`src/rtl/stopwatch_scan_display.sv`:
```
// MM:SS stopwatch driven by a sampled 1 Hz strobe, scanned onto a common-anode 4-digit display.
// Define STOPWATCH_LAP_EN to add the lap-freeze snapshot on btn_lap.
module stopwatch_scan_display #(
    parameter int MIN_LIMIT = 59
) (
    input  logic       clk,
    input  logic       rst_n,
    input  logic       clk_1hz,
    input  logic [1:0] clk_ctl,
    input  logic       btn_start_stop,
    input  logic       btn_clear,
    input  logic       btn_lap,
    output logic [3:0] ssd_ctl,
    output logic [7:0] segs,
    output logic       running
);

`ifdef STOPWATCH_LAP_EN
    localparam int NSYNC = 4;
`else
    localparam int NSYNC = 3;
`endif

    localparam logic [3:0] LIM_M1 = 4'(MIN_LIMIT / 10);
    localparam logic [3:0] LIM_M0 = 4'(MIN_LIMIT % 10);

    typedef enum logic [1:0] {IDLE, RUN, PAUSE} state_t;

    logic [NSYNC-1:0] raw_in;
    logic [NSYNC-1:0] pulse;
    logic             tick, start_p, clear_p;

`ifdef STOPWATCH_LAP_EN
    assign raw_in = {btn_lap, btn_clear, btn_start_stop, clk_1hz};
`else
    assign raw_in = {btn_clear, btn_start_stop, clk_1hz};
`endif

    // Two sync flops, a delay flop for edge detection, then a registered rising-edge pulse.
    for (genvar gi = 0; gi < NSYNC; gi++) begin : g_sync
        logic meta_q, sync_q, prev_q, pulse_q;
        always_ff @(posedge clk or negedge rst_n) begin
            if (!rst_n) begin
                meta_q  <= 1'b0;
                sync_q  <= 1'b0;
                prev_q  <= 1'b0;
                pulse_q <= 1'b0;
            end else begin
                meta_q  <= raw_in[gi];
                sync_q  <= meta_q;
                prev_q  <= sync_q;
                pulse_q <= sync_q & ~prev_q;
            end
        end
        assign pulse[gi] = pulse_q;
    end

    assign tick    = pulse[0];
    assign start_p = pulse[1];
    assign clear_p = pulse[2];

    state_t state_q;
    logic   running_q;

    always_ff @(posedge clk or negedge rst_n) begin
        if (!rst_n) begin
            state_q   <= IDLE;
            running_q <= 1'b0;
        end else if (clear_p) begin
            state_q   <= IDLE;
            running_q <= 1'b0;
        end else if (start_p) begin
            case (state_q)
                RUN: begin
                    state_q   <= PAUSE;
                    running_q <= 1'b0;
                end
                IDLE, PAUSE: begin
                    state_q   <= RUN;
                    running_q <= 1'b1;
                end
                default: begin
                    state_q   <= IDLE;
                    running_q <= 1'b0;
                end
            endcase
        end
    end

    // Packed BCD time: {m1, m0, s1, s0}.
    logic [15:0] time_q, time_d, time_inc;

    always_comb begin
        time_inc = time_q;
        if (time_q[3:0] != 4'd9) begin
            time_inc[3:0] = time_q[3:0] + 4'd1;
        end else begin
            time_inc[3:0] = 4'd0;
            if (time_q[7:4] != 4'd5) begin
                time_inc[7:4] = time_q[7:4] + 4'd1;
            end else begin
                time_inc[7:4] = 4'd0;
                if (time_q[15:8] == {LIM_M1, LIM_M0}) begin
                    time_inc[15:8] = 8'd0;
                end else if (time_q[11:8] != 4'd9) begin
                    time_inc[11:8] = time_q[11:8] + 4'd1;
                end else begin
                    time_inc[11:8]  = 4'd0;
                    time_inc[15:12] = time_q[15:12] + 4'd1;
                end
            end
        end
    end

    // The tick is judged against the pre-transition state, so RUN->PAUSE still counts it.
    always_comb begin
        time_d = time_q;
        if (clear_p) begin
            time_d = 16'd0;
        end else if (tick && state_q == RUN) begin
            time_d = time_inc;
        end
    end

    always_ff @(posedge clk or negedge rst_n) begin
        if (!rst_n) begin
            time_q <= 16'd0;
        end else begin
            time_q <= time_d;
        end
    end

    logic [15:0] disp_time;

`ifdef STOPWATCH_LAP_EN
    logic        lap_p;
    logic        frozen_q;
    logic [15:0] snap_q;

    assign lap_p = pulse[3];

    always_ff @(posedge clk or negedge rst_n) begin
        if (!rst_n) begin
            frozen_q <= 1'b0;
            snap_q   <= 16'd0;
        end else if (clear_p) begin
            frozen_q <= 1'b0;
        end else if (lap_p && state_q == RUN) begin
            frozen_q <= ~frozen_q;
            if (!frozen_q) begin
                snap_q <= time_q;
            end
        end
    end

    assign disp_time = frozen_q ? snap_q : time_q;
`else
    logic unused_lap;
    assign unused_lap = btn_lap;
    assign disp_time  = time_q;
`endif

    function automatic logic [6:0] seg7(input logic [3:0] d);
        case (d)
            4'd0:    seg7 = 7'b0000001;
            4'd1:    seg7 = 7'b1001111;
            4'd2:    seg7 = 7'b0010010;
            4'd3:    seg7 = 7'b0000110;
            4'd4:    seg7 = 7'b1001100;
            4'd5:    seg7 = 7'b0100100;
            4'd6:    seg7 = 7'b0100000;
            4'd7:    seg7 = 7'b0001111;
            4'd8:    seg7 = 7'b0000000;
            4'd9:    seg7 = 7'b0000100;
            default: seg7 = 7'b1111111;
        endcase
    endfunction

    logic [3:0] digit_sel;

    always_comb begin
        case (clk_ctl)
            2'b00:   digit_sel = disp_time[3:0];
            2'b01:   digit_sel = disp_time[7:4];
            2'b10:   digit_sel = disp_time[11:8];
            default: digit_sel = disp_time[15:12];
        endcase
    end

    logic [3:0] ssd_ctl_q;
    logic [7:0] segs_q;

    // dp (active low) doubles as the colon beside the minutes-ones digit.
    always_ff @(posedge clk or negedge rst_n) begin
        if (!rst_n) begin
            ssd_ctl_q <= 4'b1111;
            segs_q    <= 8'hFF;
        end else begin
            ssd_ctl_q <= ~(4'b0001 << clk_ctl);
            segs_q    <= {seg7(digit_sel), clk_ctl != 2'b10};
        end
    end

    assign ssd_ctl = ssd_ctl_q;
    assign segs    = segs_q;
    assign running = running_q;

endmodule
```
`config.mk`:
```
export PLATFORM = asap7
export DESIGN_NAME = stopwatch_scan_display
export DESIGN_NICKNAME = d
export VERILOG_FILES = /design/src/rtl/stopwatch_scan_display.sv
export SDC_FILE = /design/constraint.sdc
export NUM_CORES = 1
export LEC_CHECK = 0
export BUFFER_PORTS_ARGS = -buffer_cell BUFx2_ASAP7_75t_R
export CAP_MARGIN = 20
export CORE_ASPECT_RATIO = 1.75
export CORE_UTILIZATION = 56
export CORNER = WC
export DETAILED_ROUTE_END_ITERATION = 12
export PLACE_DENSITY = 0.77
export SYNTH_ARGS = -nofsm -noshare
export SYNTH_HDL_FRONTEND = slang
export SYNTH_SLANG_ARGS = --single-unit
```
`constraint.sdc`:
```
# times in ps, capacitances in fF
create_clock -name clk -period 500 [get_ports clk]
set_input_delay 25 -clock clk [delete_from_list [all_inputs] [get_ports clk]]
set_output_delay 25 -clock clk [all_outputs]
set_load 1 [all_outputs]
```
Yosys cells after proc, flatten, opt, wreduce, memory -nomap -nowiden:

Memory sizes are Yosys's and may differ from the RTL's. A register that Yosys moved wholly into a read port is not among the register bits.
Cells that the tools add are included.

* ROM bits: 112
* memories: 1
* RAM bits: 0
* bits in latches: 0
* bits in registers: 43
* logic and storage cells: 71

* add/subtract/negate cells: 4
* reduce and logical (&&, ||, !) cells: 10
* multiply operators: 0
* $lt $le $gt $ge: 0
* eq/ne operators: 12
* div/mod/pow operators: 0
* shifts and indexed selects: 1
* mux-type cells: 16
* bitwise gates (word level): 7

Memories
* (no name shown): depth 16, width 7, rd ports 1, clocked after memory_dff 1, wr ports 0, line 164 `case (d)`

Operators by type and width (count)
* 16-bit two-way mux: 2
* 4-bit by 1-bit adder with 4-bit output, second input constant: 4
* 4-bit two-way mux: 4
* 8-bit two-way mux: 2
* 12-bit two-way mux: 1
* 4-bit one-hot mux with 3 select lines: 1
* 8-bit by 7-bit equality test with 1-bit output, second input constant: 1
* 4-bit inequality test, second input constant: 2
* 2-bit inequality test, second input constant: 3
* 2-bit by 1-bit equality test with 1-bit output, second input constant: 2
* 2-bit equality test, second input constant: 2
* 2-bit logical NOT: 2
* 2-bit two-way mux: 2
* 4-bit by 3-bit inequality test with 1-bit output, second input constant: 1
* 4-bit NOT: 1
* 2-bit one-hot mux with 2 select lines: 1
* 4-bit AND reduction: 1
* 2-bit nonzero test: 2
* 1-bit by 2-bit left shift with 4-bit output, first input constant: 1
* 1-bit AND: 3
* 1-bit two-way mux: 3
* 3-bit inequality test, second input constant: 1
* 1-bit NOT: 3
* 3-bit AND reduction: 1
* 4 further kinds: 4

Longest topological paths before layout:

Gate-level depths: netlist (run 1).

* depth after elaboration: 7
* mapped depth: 7
* mapped depth without buffers: 5

Worst setup path before layout (run 1):

Ideal clock, no wire load.

* kind: reg-to-reg
* start point: register g_sync[2].pulse_q (netlist: clear_p)
* end point: register time_q[10] (netlist: disp_time[10])
* required time: 466.1 ps
* stages on the path, launching flop included: 6
* data arrival time: 372.3 ps
* buffers on the path: 0
* clock period less this slack: 406.2 ps
* library setup time: 33.9 ps
* setup slack: 93.8 ps
* cells stage by stage: DFFASRHQNx1 INVx1 AOI21x1 OR5x1 XNOR2x2 AND2x2

* word-level cells in the longest chain between the ends: 2
* elaborated cells between the ends (all ways): 5

Ends and longest elaborated chain
* from (decl): line 41 `logic meta_q, sync_q, prev_q, pulse_q;`
* from (signal assigned): line 52 `pulse_q <= sync_q & ~prev_q;`
* 2-bit inequality test (no source line) / 2-bit nonzero test (equally long branches)
* 3-bit AND reduction (no source line)
* to (signal assigned): line 129 `time_q <= time_d;`
* to (decl): line 91 `logic [15:0] time_q, time_d, time_inc;`

Parallel ways exist; a longest one is shown, timed or not.
A chain may end at the register's enable or synchronous reset.

Worst setup path after layout (run 1):

* start point: register time_q[4] (netlist: disp_time[4])
* end point: register time_q[12] (netlist: disp_time[12])

* word-level cells in the longest chain between the ends: 3

Ends and longest elaborated chain
* 4-bit by 3-bit inequality test with 1-bit output: line 99 `if (time_q[7:4] != 4'd5) begin`
* 2-bit inequality test (no source line)
* 4-bit AND reduction (no source line)

No other way between the ends.

==> results of run 1 <==
[routing by layer]
| layer | track usage | part of all wire | vias up |
|---|---|---|---|
| M2 | 0.121 | 0.31 | 1104 |
| M5 | 0.0233 | 0.022 | 0 |
| M1 | - | - | 801 |
| M4 | 0.0188 | 0.054 | 11 |
| M6 | 0 | 0 | 0 |
| M3 | 0.187 | 0.62 | 52 |
| M7 | 0 | 0 | - |
[per-stage QoR]
stage / total power [mW] / instance area, µm² / util
2_1_floorplan: 0.0793 / 32.6 / -
3_3_place_gp: 0.0847 / 35.5 / 0.656
3_5_place_dp: 0.0851 / 35.5 / 0.656
4_1_cts: 0.126 / 37.4 / 0.693
5_1_grt: 0.131 / 37.4 / 0.693
6_report: 0.126 / 37.4 / 0.693
[layout by cell type, fill, tap and decap left out, types with 2 or more instances in the layout]
cell / instances
OA211x2: 9
AO22x1: 3
INVx3: 2
OA21x2: 3
XNOR2x2: 5
NAND2x1: 14
OR4x1: 4
AND3x1: 3
BUFx2: 45
XNOR2x1: 2
DFFASRHQNx1: 41
AND2x2: 11
OR4x2: 2
NOR2x1: 10
INVx1: 33
AOI21x1: 5
OR2x2: 9
AO21x1: 14
OAI21x1: 3
TIEHIx1: 41
OR3x1: 10
AND4x1: 5
[logic make-up (layout without fill, tap and decap cells)]
group,Yosys count,in the layout,synth area share
simple gates,73,73,0.219
buf+inv,44,82,0.0788
compound gates,43,43,0.155
xor+xnor,8,8,0.0425
other cells,1,41,0.00142
flops,41,41,0.503
[how the worst max path moves through the flow]
stage	start	end	slack [ps]	cells past startpoint
floorplan	clear_p	disp_time[10]	94	5
global placement	disp_time[4]	disp_time[12]	88	5
detailed placement	disp_time[4]	disp_time[12]	86	5
CTS	disp_time[4]	disp_time[12]	77	5
global route	disp_time[4]	disp_time[12]	73	5
finish	disp_time[4]	disp_time[12]	77	5
[sequential cells by signal (all words and copies together), names as in the netlist]
name / count
g_sync.prev_q: 3
state_q: 2
g_sync.sync_q: 3
ssd_ctl: 3
g_sync.meta_q: 3
g_sync.pulse_q: 2
segs: 8
clear_p: 1
disp_time: 16
[cell type report]
| cell class | instances | area (µm²) |
|---|---|---|
| Multi-Input combinational cell | 124 | 12.9 |
| Clock inverter | 2 | 0.146 |
| Tie cell | 41 | 1.79 |
| Timing Repair Buffer | 40 | 2.92 |
| Fill cell | 332 | 16.6 |
| Clock buffer | 6 | 0.569 |
| Tap cell | 72 | 2.10 |
| Sequential cell | 41 | 15.5 |
| Inverter | 34 | 1.50 |
[worst max-delay path: stages, from the launching register on]
cell and delay (ps):
DFFASRHQNx1 139, OR2x2 55, OR2x2 38, OR4x2 86, XNOR2x2 51, AND2x2 28
[repair_timing]
| action | CTS | global route |
|---|---|---|
| hold buffers | 17 | 0 |
| endpoints found under the hold margin | 28 | 0 |
| setup endpoints to repair | 0 | 0 |
[power by group through the flow]
stage / Clock, mW / Sequential [mW] / Combinational [mW]
3_3_place_gp: 0 / 0.0619 / 0.0227
3_5_place_dp: 0 / 0.0621 / 0.0230
5_1_grt: 0.0436 / 0.0607 / 0.0263
2_1_floorplan: 0 / 0.0617 / 0.0176
6_report: 0.0405 / 0.0603 / 0.0248
4_1_cts: 0.0413 / 0.0603 / 0.0248
==> results.cfg, run 1 <==
[hold_path]
min_to = ssd_ctl[1]
holdPathStages = 3
holdCritPathClass = in -> reg
hold_start = clk_ctl[0]

[detailed_routing]
drc_errors = 0
dr_wl_m4_um = 27
first_pass_iters = 3
wl_m2_um = 153
vias = 1968
totalWireLength_um = 500
detail_route.wl_per_cell_um = 1.39
drt-initial-drc-count = 69
vias_per_cell = 5.47
postRouteAntennaNets = 0
wl_m3_um = 308

[timing]
setup_violations = 0
fin_ws_ps = 77.4
hold_viol_final = 0
tightestPinTransition_ps = 125
relSlewSlack = 0.609
fmax_ghz = 2.37
fin_skew_ps = 8.24
fin_crit_ps = 423
setup_tns_ps = 0
rsz0062_at_grt = no
slew_violations = 0
hold_ws_ps = 8.66
finalCritPeriodShare = 0.845

[outcome]
status = finished, final reports clean

[placement]
dp_slack_ps = 86.4
globalplace.congestion = 0.484
port-buffer-count = 19
hpwlAfterDp_um = 391
dp_cells = 335

[power_and_ir_drop]
leakage_nw = 346
p_sw_frac = 0.324
peakVddDrop_uv = 1900
netSwitchingPower_mw = 0.0407
p_seq_frac = 0.480
combPwrFrac = 0.197
power.density_nw_per_um2 = 3350
p_int_mw = 0.0846
pwr-share-clk = 0.323

[final_layout]
syn2layout_area_growth_pct = 21.2
fin_cells = 360
drive_gt1_frac = 0.330
n_antenna_cell = 0
nNetsFinal = 295

[clocking]
clock_path_buffers = 2
insertion_delay_ps = 80
cts_tree = built
clk_pin_slew_ps = 57
htreeDepth = 2
cts.repair.resized = 0
clock_sinks = 41
numCtsBuffers = 5
cts_root_buffer = BUFx2
post-cts-setup-buffers = 0

[setup_path]
crit_path_max_fanout = 7
crit_arrival_ps = 478
r2r_slack_ps = 77
reg2regPathDepth = 5
crit_type = reg -> reg
start_kind = flip-flop
worstPathRequired_ps = 555
reg2reg_from = disp_time[4]
endpoint_kind = flip-flop
r2r_end = disp_time[12]

[synth]
ys_types = 36
synth_area_leaders = DFFASRHQNx1 50%, INVx1 4.7%, AO21x1 4.0%
ys_async_sr_fraction = 1.00
synth-seq-area-share = 0.503
yosysTopAreaCellShare = 0.503
yosys-top-cells-count = 41 x DFFASRHQNx1, 33 x INVx1, 14 x AO21x1, 14 x NAND2x1, 11 x AND2x2
avgSynthCellArea_um2 = 0.147
yosysMostFrequentCell = DFFASRHQNx1
synthFlopType = DFFASRHQNx1
synth_cells = 210
synth_top_cell_by_area = DFFASRHQNx1
syn-cell-area_um2 = 30.9
ys_seq_elements = 41
yosysWarnings = 1

[die]
start_util = 0.571
io_pins = 21
die_area_um2 = 90.0
die_height_um = 11.8
rows = 36
fp.dieW_um = 7.61
core_um2 = 54.1

[global_route]
grt_max_degree = 21
first_global_vias = 1994
grt_usage = 0.0732
grt.overflow.total = 0
grt_pass1_wl_um = 849

[job]
drv_cap = 0
No activity file was read; power rests on OpenSTA's default activity.
==> run 2, diff against run 1 <==
clock period = 420 ps   (was 500 ps; I/O delays follow)
==> run 2 against run 1 <==
Cell area rose by 2.1%. Clock skew fell by 0.10 ps. Register-to-register slack got worse by 62 ps. Sequential share of layout area fell by 0.87 points. Non-clock buffer count rose by 10. Core utilization rose by 1.5 points. Critical path depth did not move. First-iteration DRC count rose by 5.8%. Sequential cell count did not move. Final cell count rose by 2.8%. Clock power rose by 18%. Count of clock-buffer cells in the layout did not move.
==> results.cfg, run 2 (synthesis results as in run 1) <==
[hold_path]
hold_start = clk_ctl[0]
holdCritPathClass = in -> reg

[timing]
rsz0062_at_grt = no
tightestPinTransition_ps = 123
finalCritPeriodShare = 0.964
setup_violations = 0
slew_violations = 0
setup_tns_ps = 0
fin_crit_ps = 405
relSlewSlack = 0.615
hold_viol_final = 0
fmax_ghz = 2.47
fin_skew_ps = 8.14

[clocking]
clock_sinks = 41
clk_pin_slew_ps = 57
ctsHoldBuffers = 17
cts.repair.resized = 0
cts_tree = built
cts_root_buffer = BUFx2
post-cts-setup-buffers = 0
numCtsBuffers = 5
htreeDepth = 2
insertion_delay_ps = 80
clock_path_buffers = 2

[setup_path]
reg2reg_from = disp_time[0]
crit_arrival_ps = 460
critPathLaunch = disp_time[0]
endpoint_kind = flip-flop
crit_type = reg -> reg
crit_path_max_fanout = 7
start_kind = flip-flop
worstPathRequired_ps = 475

[final_layout]
syn2layout_area_growth_pct = 23.8
drive_gt1_frac = 0.352
final_util = 0.707
n_antenna_cell = 0
fillers = 298
layout.cells.most_common = BUFx2
multi_input_area_um2 = 12.9
largest_reg_flops = 16
fin_cells = 370
layout_common_cells = 54 x BUFx2, 41 x DFFASRHQNx1, 41 x TIEHIx1, 33 x INVx1
nNetsFinal = 305
ff_latch_area_um2 = 15.5

[power_and_ir_drop]
leakage_nw = 364
peakVddDrop_uv = 3150
power.density_nw_per_um2 = 3910

[job]
drv_cap = 0

[detailed_routing]
totalWireLength_um = 517
wl_m3_um = 325
detail_route.wl_per_cell_um = 1.40
first_pass_iters = 3
vias_per_cell = 5.51
wl_m2_um = 150
dr_wl_m4_um = 32
vias = 2038
drc_errors = 0
drt-initial-drc-count = 73
postRouteAntennaNets = 0

[die]
rows = 36
io_pins = 21
die_area_um2 = 90.0
core_um2 = 54.1
die_height_um = 11.8
start_util = 0.571
fp.dieW_um = 7.61

[outcome]
status = finished, final reports clean

[global_route]
grt.overflow.total = 0
grt_max_degree = 21
grt_pass1_wl_um = 880
grt_usage = 0.0759
first_global_vias = 1979

[placement]
globalplace.congestion = 0.517
port-buffer-count = 19
hpwlAfterDp_um = 411
dp_cells = 345
[run 2: cell types whose count changed in the layout (fill, tap and decap cells not counted), sizes merged]
cell  before  now
BUF       46   56
[run 2: through the flow]
step / cell area [µm²] / total power [mW] / setup slack, ps / hold slack (ps)
final: 38.2 / 0.150 / 15.1 / 2.57
after global placement: 36.3 / 0.101 / 30.9 / 27.7
after detailed placement: 36.3 / 0.102 / 24.8 / 28.1
after floorplan: 32.6 / 0.0943 / 13.8 / -21.8
after global routing: 38.2 / 0.156 / 7.87 / 0.351
after CTS: 38.2 / 0.151 / 15.0 / 3.83
[run 2: cell type report]
type	instances	area share
Inverter	34	0.0393
Timing Repair Buffer	50	0.0972
Tap cell	72	0.0549
Clock buffer	6	0.0149
Sequential cell	41	0.406
Clock inverter	2	0.00381
Tie cell	41	0.0469
Multi-Input combinational cell	124	0.337
[run 2: final timing paths]
path                                    endpoint  slack, ps  depth (start not counted)
worst max register to register     disp_time[10]         15                          5
min in group asynchronous                segs[0]         17                          4
worst max-delay path               disp_time[10]         15                          5
max in group asynchronous           disp_time[4]        273                          5
worst min register to register  g_sync[2].sync_q         67                          1
worst min-delay path                  ssd_ctl[1]          3                          3
[run 2: metal layers]
layer,track usage,part of all wire,vias to the layer above
M1,-,-,822
M2,0.131,0.29,1131
M3,0.193,0.63,73
M4,0.0183,0.062,12
M5,0.0196,0.017,0
M6,0,0,0
M7,0,0,-
[run 2: critical path, cell delays in order (launching register included)]
cell and delay [ps]:
DFFASRHQNx1 117, OR2x2 51, OA21x2 51, OR5x1 83, XNOR2x2 48, AND2x2 28
[run 2: where the power goes]
group | leakage (nW) | internal (mW) | switching, mW | total, mW
clock | 11.1 | 0.0190 | 0.0286 | 0.0477
sequential | 89.2 | 0.0682 | 0.00306 | 0.0714
combinational | 264 | 0.0138 | 0.0164 | 0.0305
==> run 3, diff against run 2 <==
CELL_PAD_IN_SITES_DETAIL_PLACEMENT = 1   (was default)
CELL_PAD_IN_SITES_GLOBAL_PLACEMENT = 2   (was default)
CORE_UTILIZATION = 41   (was 56)
PLACE_DENSITY = default   (was 0.77)
PLACE_DENSITY_LB_ADDON = 0.1   (was default)
REMOVE_ABC_BUFFERS = 1   (was default)
==> run 3 against run 2 <==
Register-to-register slack improved by 7 ps. Worst hold slack improved by 6.0 ps. Die area increased by 28%. Sequential cell count unchanged. First-iteration DRC count decreased by 73%. Combinational power increased by 1%. Clock skew decreased by 2.5 ps. Wire length increased by 9.3%. Non-clock buffer count increased by 2.
==> results.cfg, run 3 (synthesis results as in run 1) <==
[setup_path]
endpoint_kind = flip-flop
slowest_stage = DFFASRHQNx1
crit_path_max_fanout = 6
r2r_slack_ps = 22
worstPathRequired_ps = 474
crit_type = reg -> reg
crit_arrival_ps = 453
critical_path.max_stage_delay_ps = 117
crit_chain = OR2x2, OR2x2, OR4x2, XNOR2x2, AND2x2
crit_top_cell = OR2x2
start_kind = flip-flop

[die]
core_um2 = 74.1
die_area_um2 = 115
start_util = 0.417
io_pins = 21
rows = 42
fp.dieW_um = 8.56
die_height_um = 13.5

[clocking]
clk_pin_slew_ps = 34
insertion_delay_ps = 81
htreeDepth = 2
cts_tree = built
cts_root_buffer = BUFx4
numCtsBuffers = 5
clock_path_buffers = 2
clock_sinks = 41
post-cts-setup-buffers = 0

[placement]
dp_cells = 359
hpwlAfterDp_um = 431
dp_slack_ps = 23.8
globalplace.congestion = 0.498
port-buffer-count = 19

[final_layout]
fillers = 530
final_util = 0.523
fin_cells = 384
n_antenna_cell = 0
layout_common_cells = 54 x BUFx2, 41 x DFFASRHQNx1, 41 x TIEHIx1, 33 x INVx1
nNetsFinal = 307
syn2layout_area_growth_pct = 25.3
drive_gt1_frac = 0.357
largest_reg_flops = 16
layout.cells.most_common = BUFx2

[global_route]
grt_usage = 0.0667
grt.overflow.total = 0
first_global_vias = 2160
grt_max_degree = 21
grt_pass1_wl_um = 967

[detailed_routing]
drc_errors = 0
vias = 2081
totalWireLength_um = 565
postRouteAntennaNets = 0
detail_route.wl_per_cell_um = 1.47
vias_per_cell = 5.42
drt-initial-drc-count = 20
first_pass_iters = 2

[timing]
fmax_ghz = 2.51
fin_skew_ps = 5.60
finalCritPeriodShare = 0.948
setup_violations = 0
hold_ws_ps = 8.62
relSlewSlack = 0.533
hold_viol_final = 0
rsz0062_at_grt = no
tightestPinTransition_ps = 149
setup_tns_ps = 0
slew_violations = 0
fin_crit_ps = 398
fin_ws_ps = 21.8

[power_and_ir_drop]
leakage_nw = 366
peakVddDrop_uv = 1420
power.density_nw_per_um2 = 3920

[hold_path]
holdCritPathClass = in -> reg

[job]
drv_cap = 0

[outcome]
status = finished, final reports clean
## run 3: cell types whose count changed in the layout (fill, tap and decap cells not counted)
| cell | delta |
|---|---|
| BUFx5 | +1 |
| INVx3 | -2 |
| BUFx4 | +5 |
| BUFx6f | -1 |
| BUFx10 | -1 |
## run 3: critical path, delay by kind of cell, from the launching register on
family	cells	cell delay [ps]
xor+xnor	1	51
flops	1	117
simple gates	4	202
## run 3: area by class of cell
cell class / instances / area (µm²) / share of cell area
sequential: 41 / 15.5 / 0.401
multi-input combinational: 124 / 12.9 / 0.332
timing repair buffer: 52 / 3.83 / 0.0990
tap: 84 / 2.45 / 0.0633
tie: 41 / 1.79 / 0.0463
inverter: 34 / 1.50 / 0.0388
clock buffer: 8 / 0.729 / 0.0188
## run 3: path summary, 6_finish.rpt
check | startpoint | to | cells past startpoint
worst max-delay path | disp_time[4] | disp_time[12] | 5
worst max register to register | disp_time[4] | disp_time[12] | 5
min in group asynchronous | rst_n | disp_time[15] | 4
max in group asynchronous | rst_n | disp_time[5] | 5
worst min register to register | g_sync[2].meta_q | g_sync[2].sync_q | 1
worst min-delay path | clk_ctl[0] | ssd_ctl[1] | 3
## run 3: stage by stage
stage	area (µm²)	power, mW
after detailed placement	36.8	0.102
after CTS	38.7	0.154
final	38.7	0.152
after global routing	38.7	0.158
after global placement	36.8	0.102
after floorplan	31.7	0.0918
## run 3: what timing repair did
item                                   in CTS  in global routing
gates resized for setup                     0                  0
endpoints found under the hold margin      23                  0
hold buffers                               17                  0
## run 3: metal layers
layer  part of all wire  global-route usage  wire length, µm  up-vias
M4                0.027              0.0164               15       18
M2                 0.33               0.107              185     1198
M6                    0                   0                0        0
M1                    -                   -                -      826
M5                0.032              0.0279               18        0
M7                    0                   0                0        -
M3                 0.61               0.168              345       39
## run 3: where the power goes
| part | total, mW | switching, mW | internal [mW] | leakage [nW] |
|---|---|---|---|---|
| combinational | 0.0309 | 0.0165 | 0.0141 | 266 |
| sequential | 0.0714 | 0.00278 | 0.0686 | 89.2 |
| clock | 0.0493 | 0.0270 | 0.0222 | 11.1 |
| total | 0.152 | 0.0463 | 0.105 | 366 |
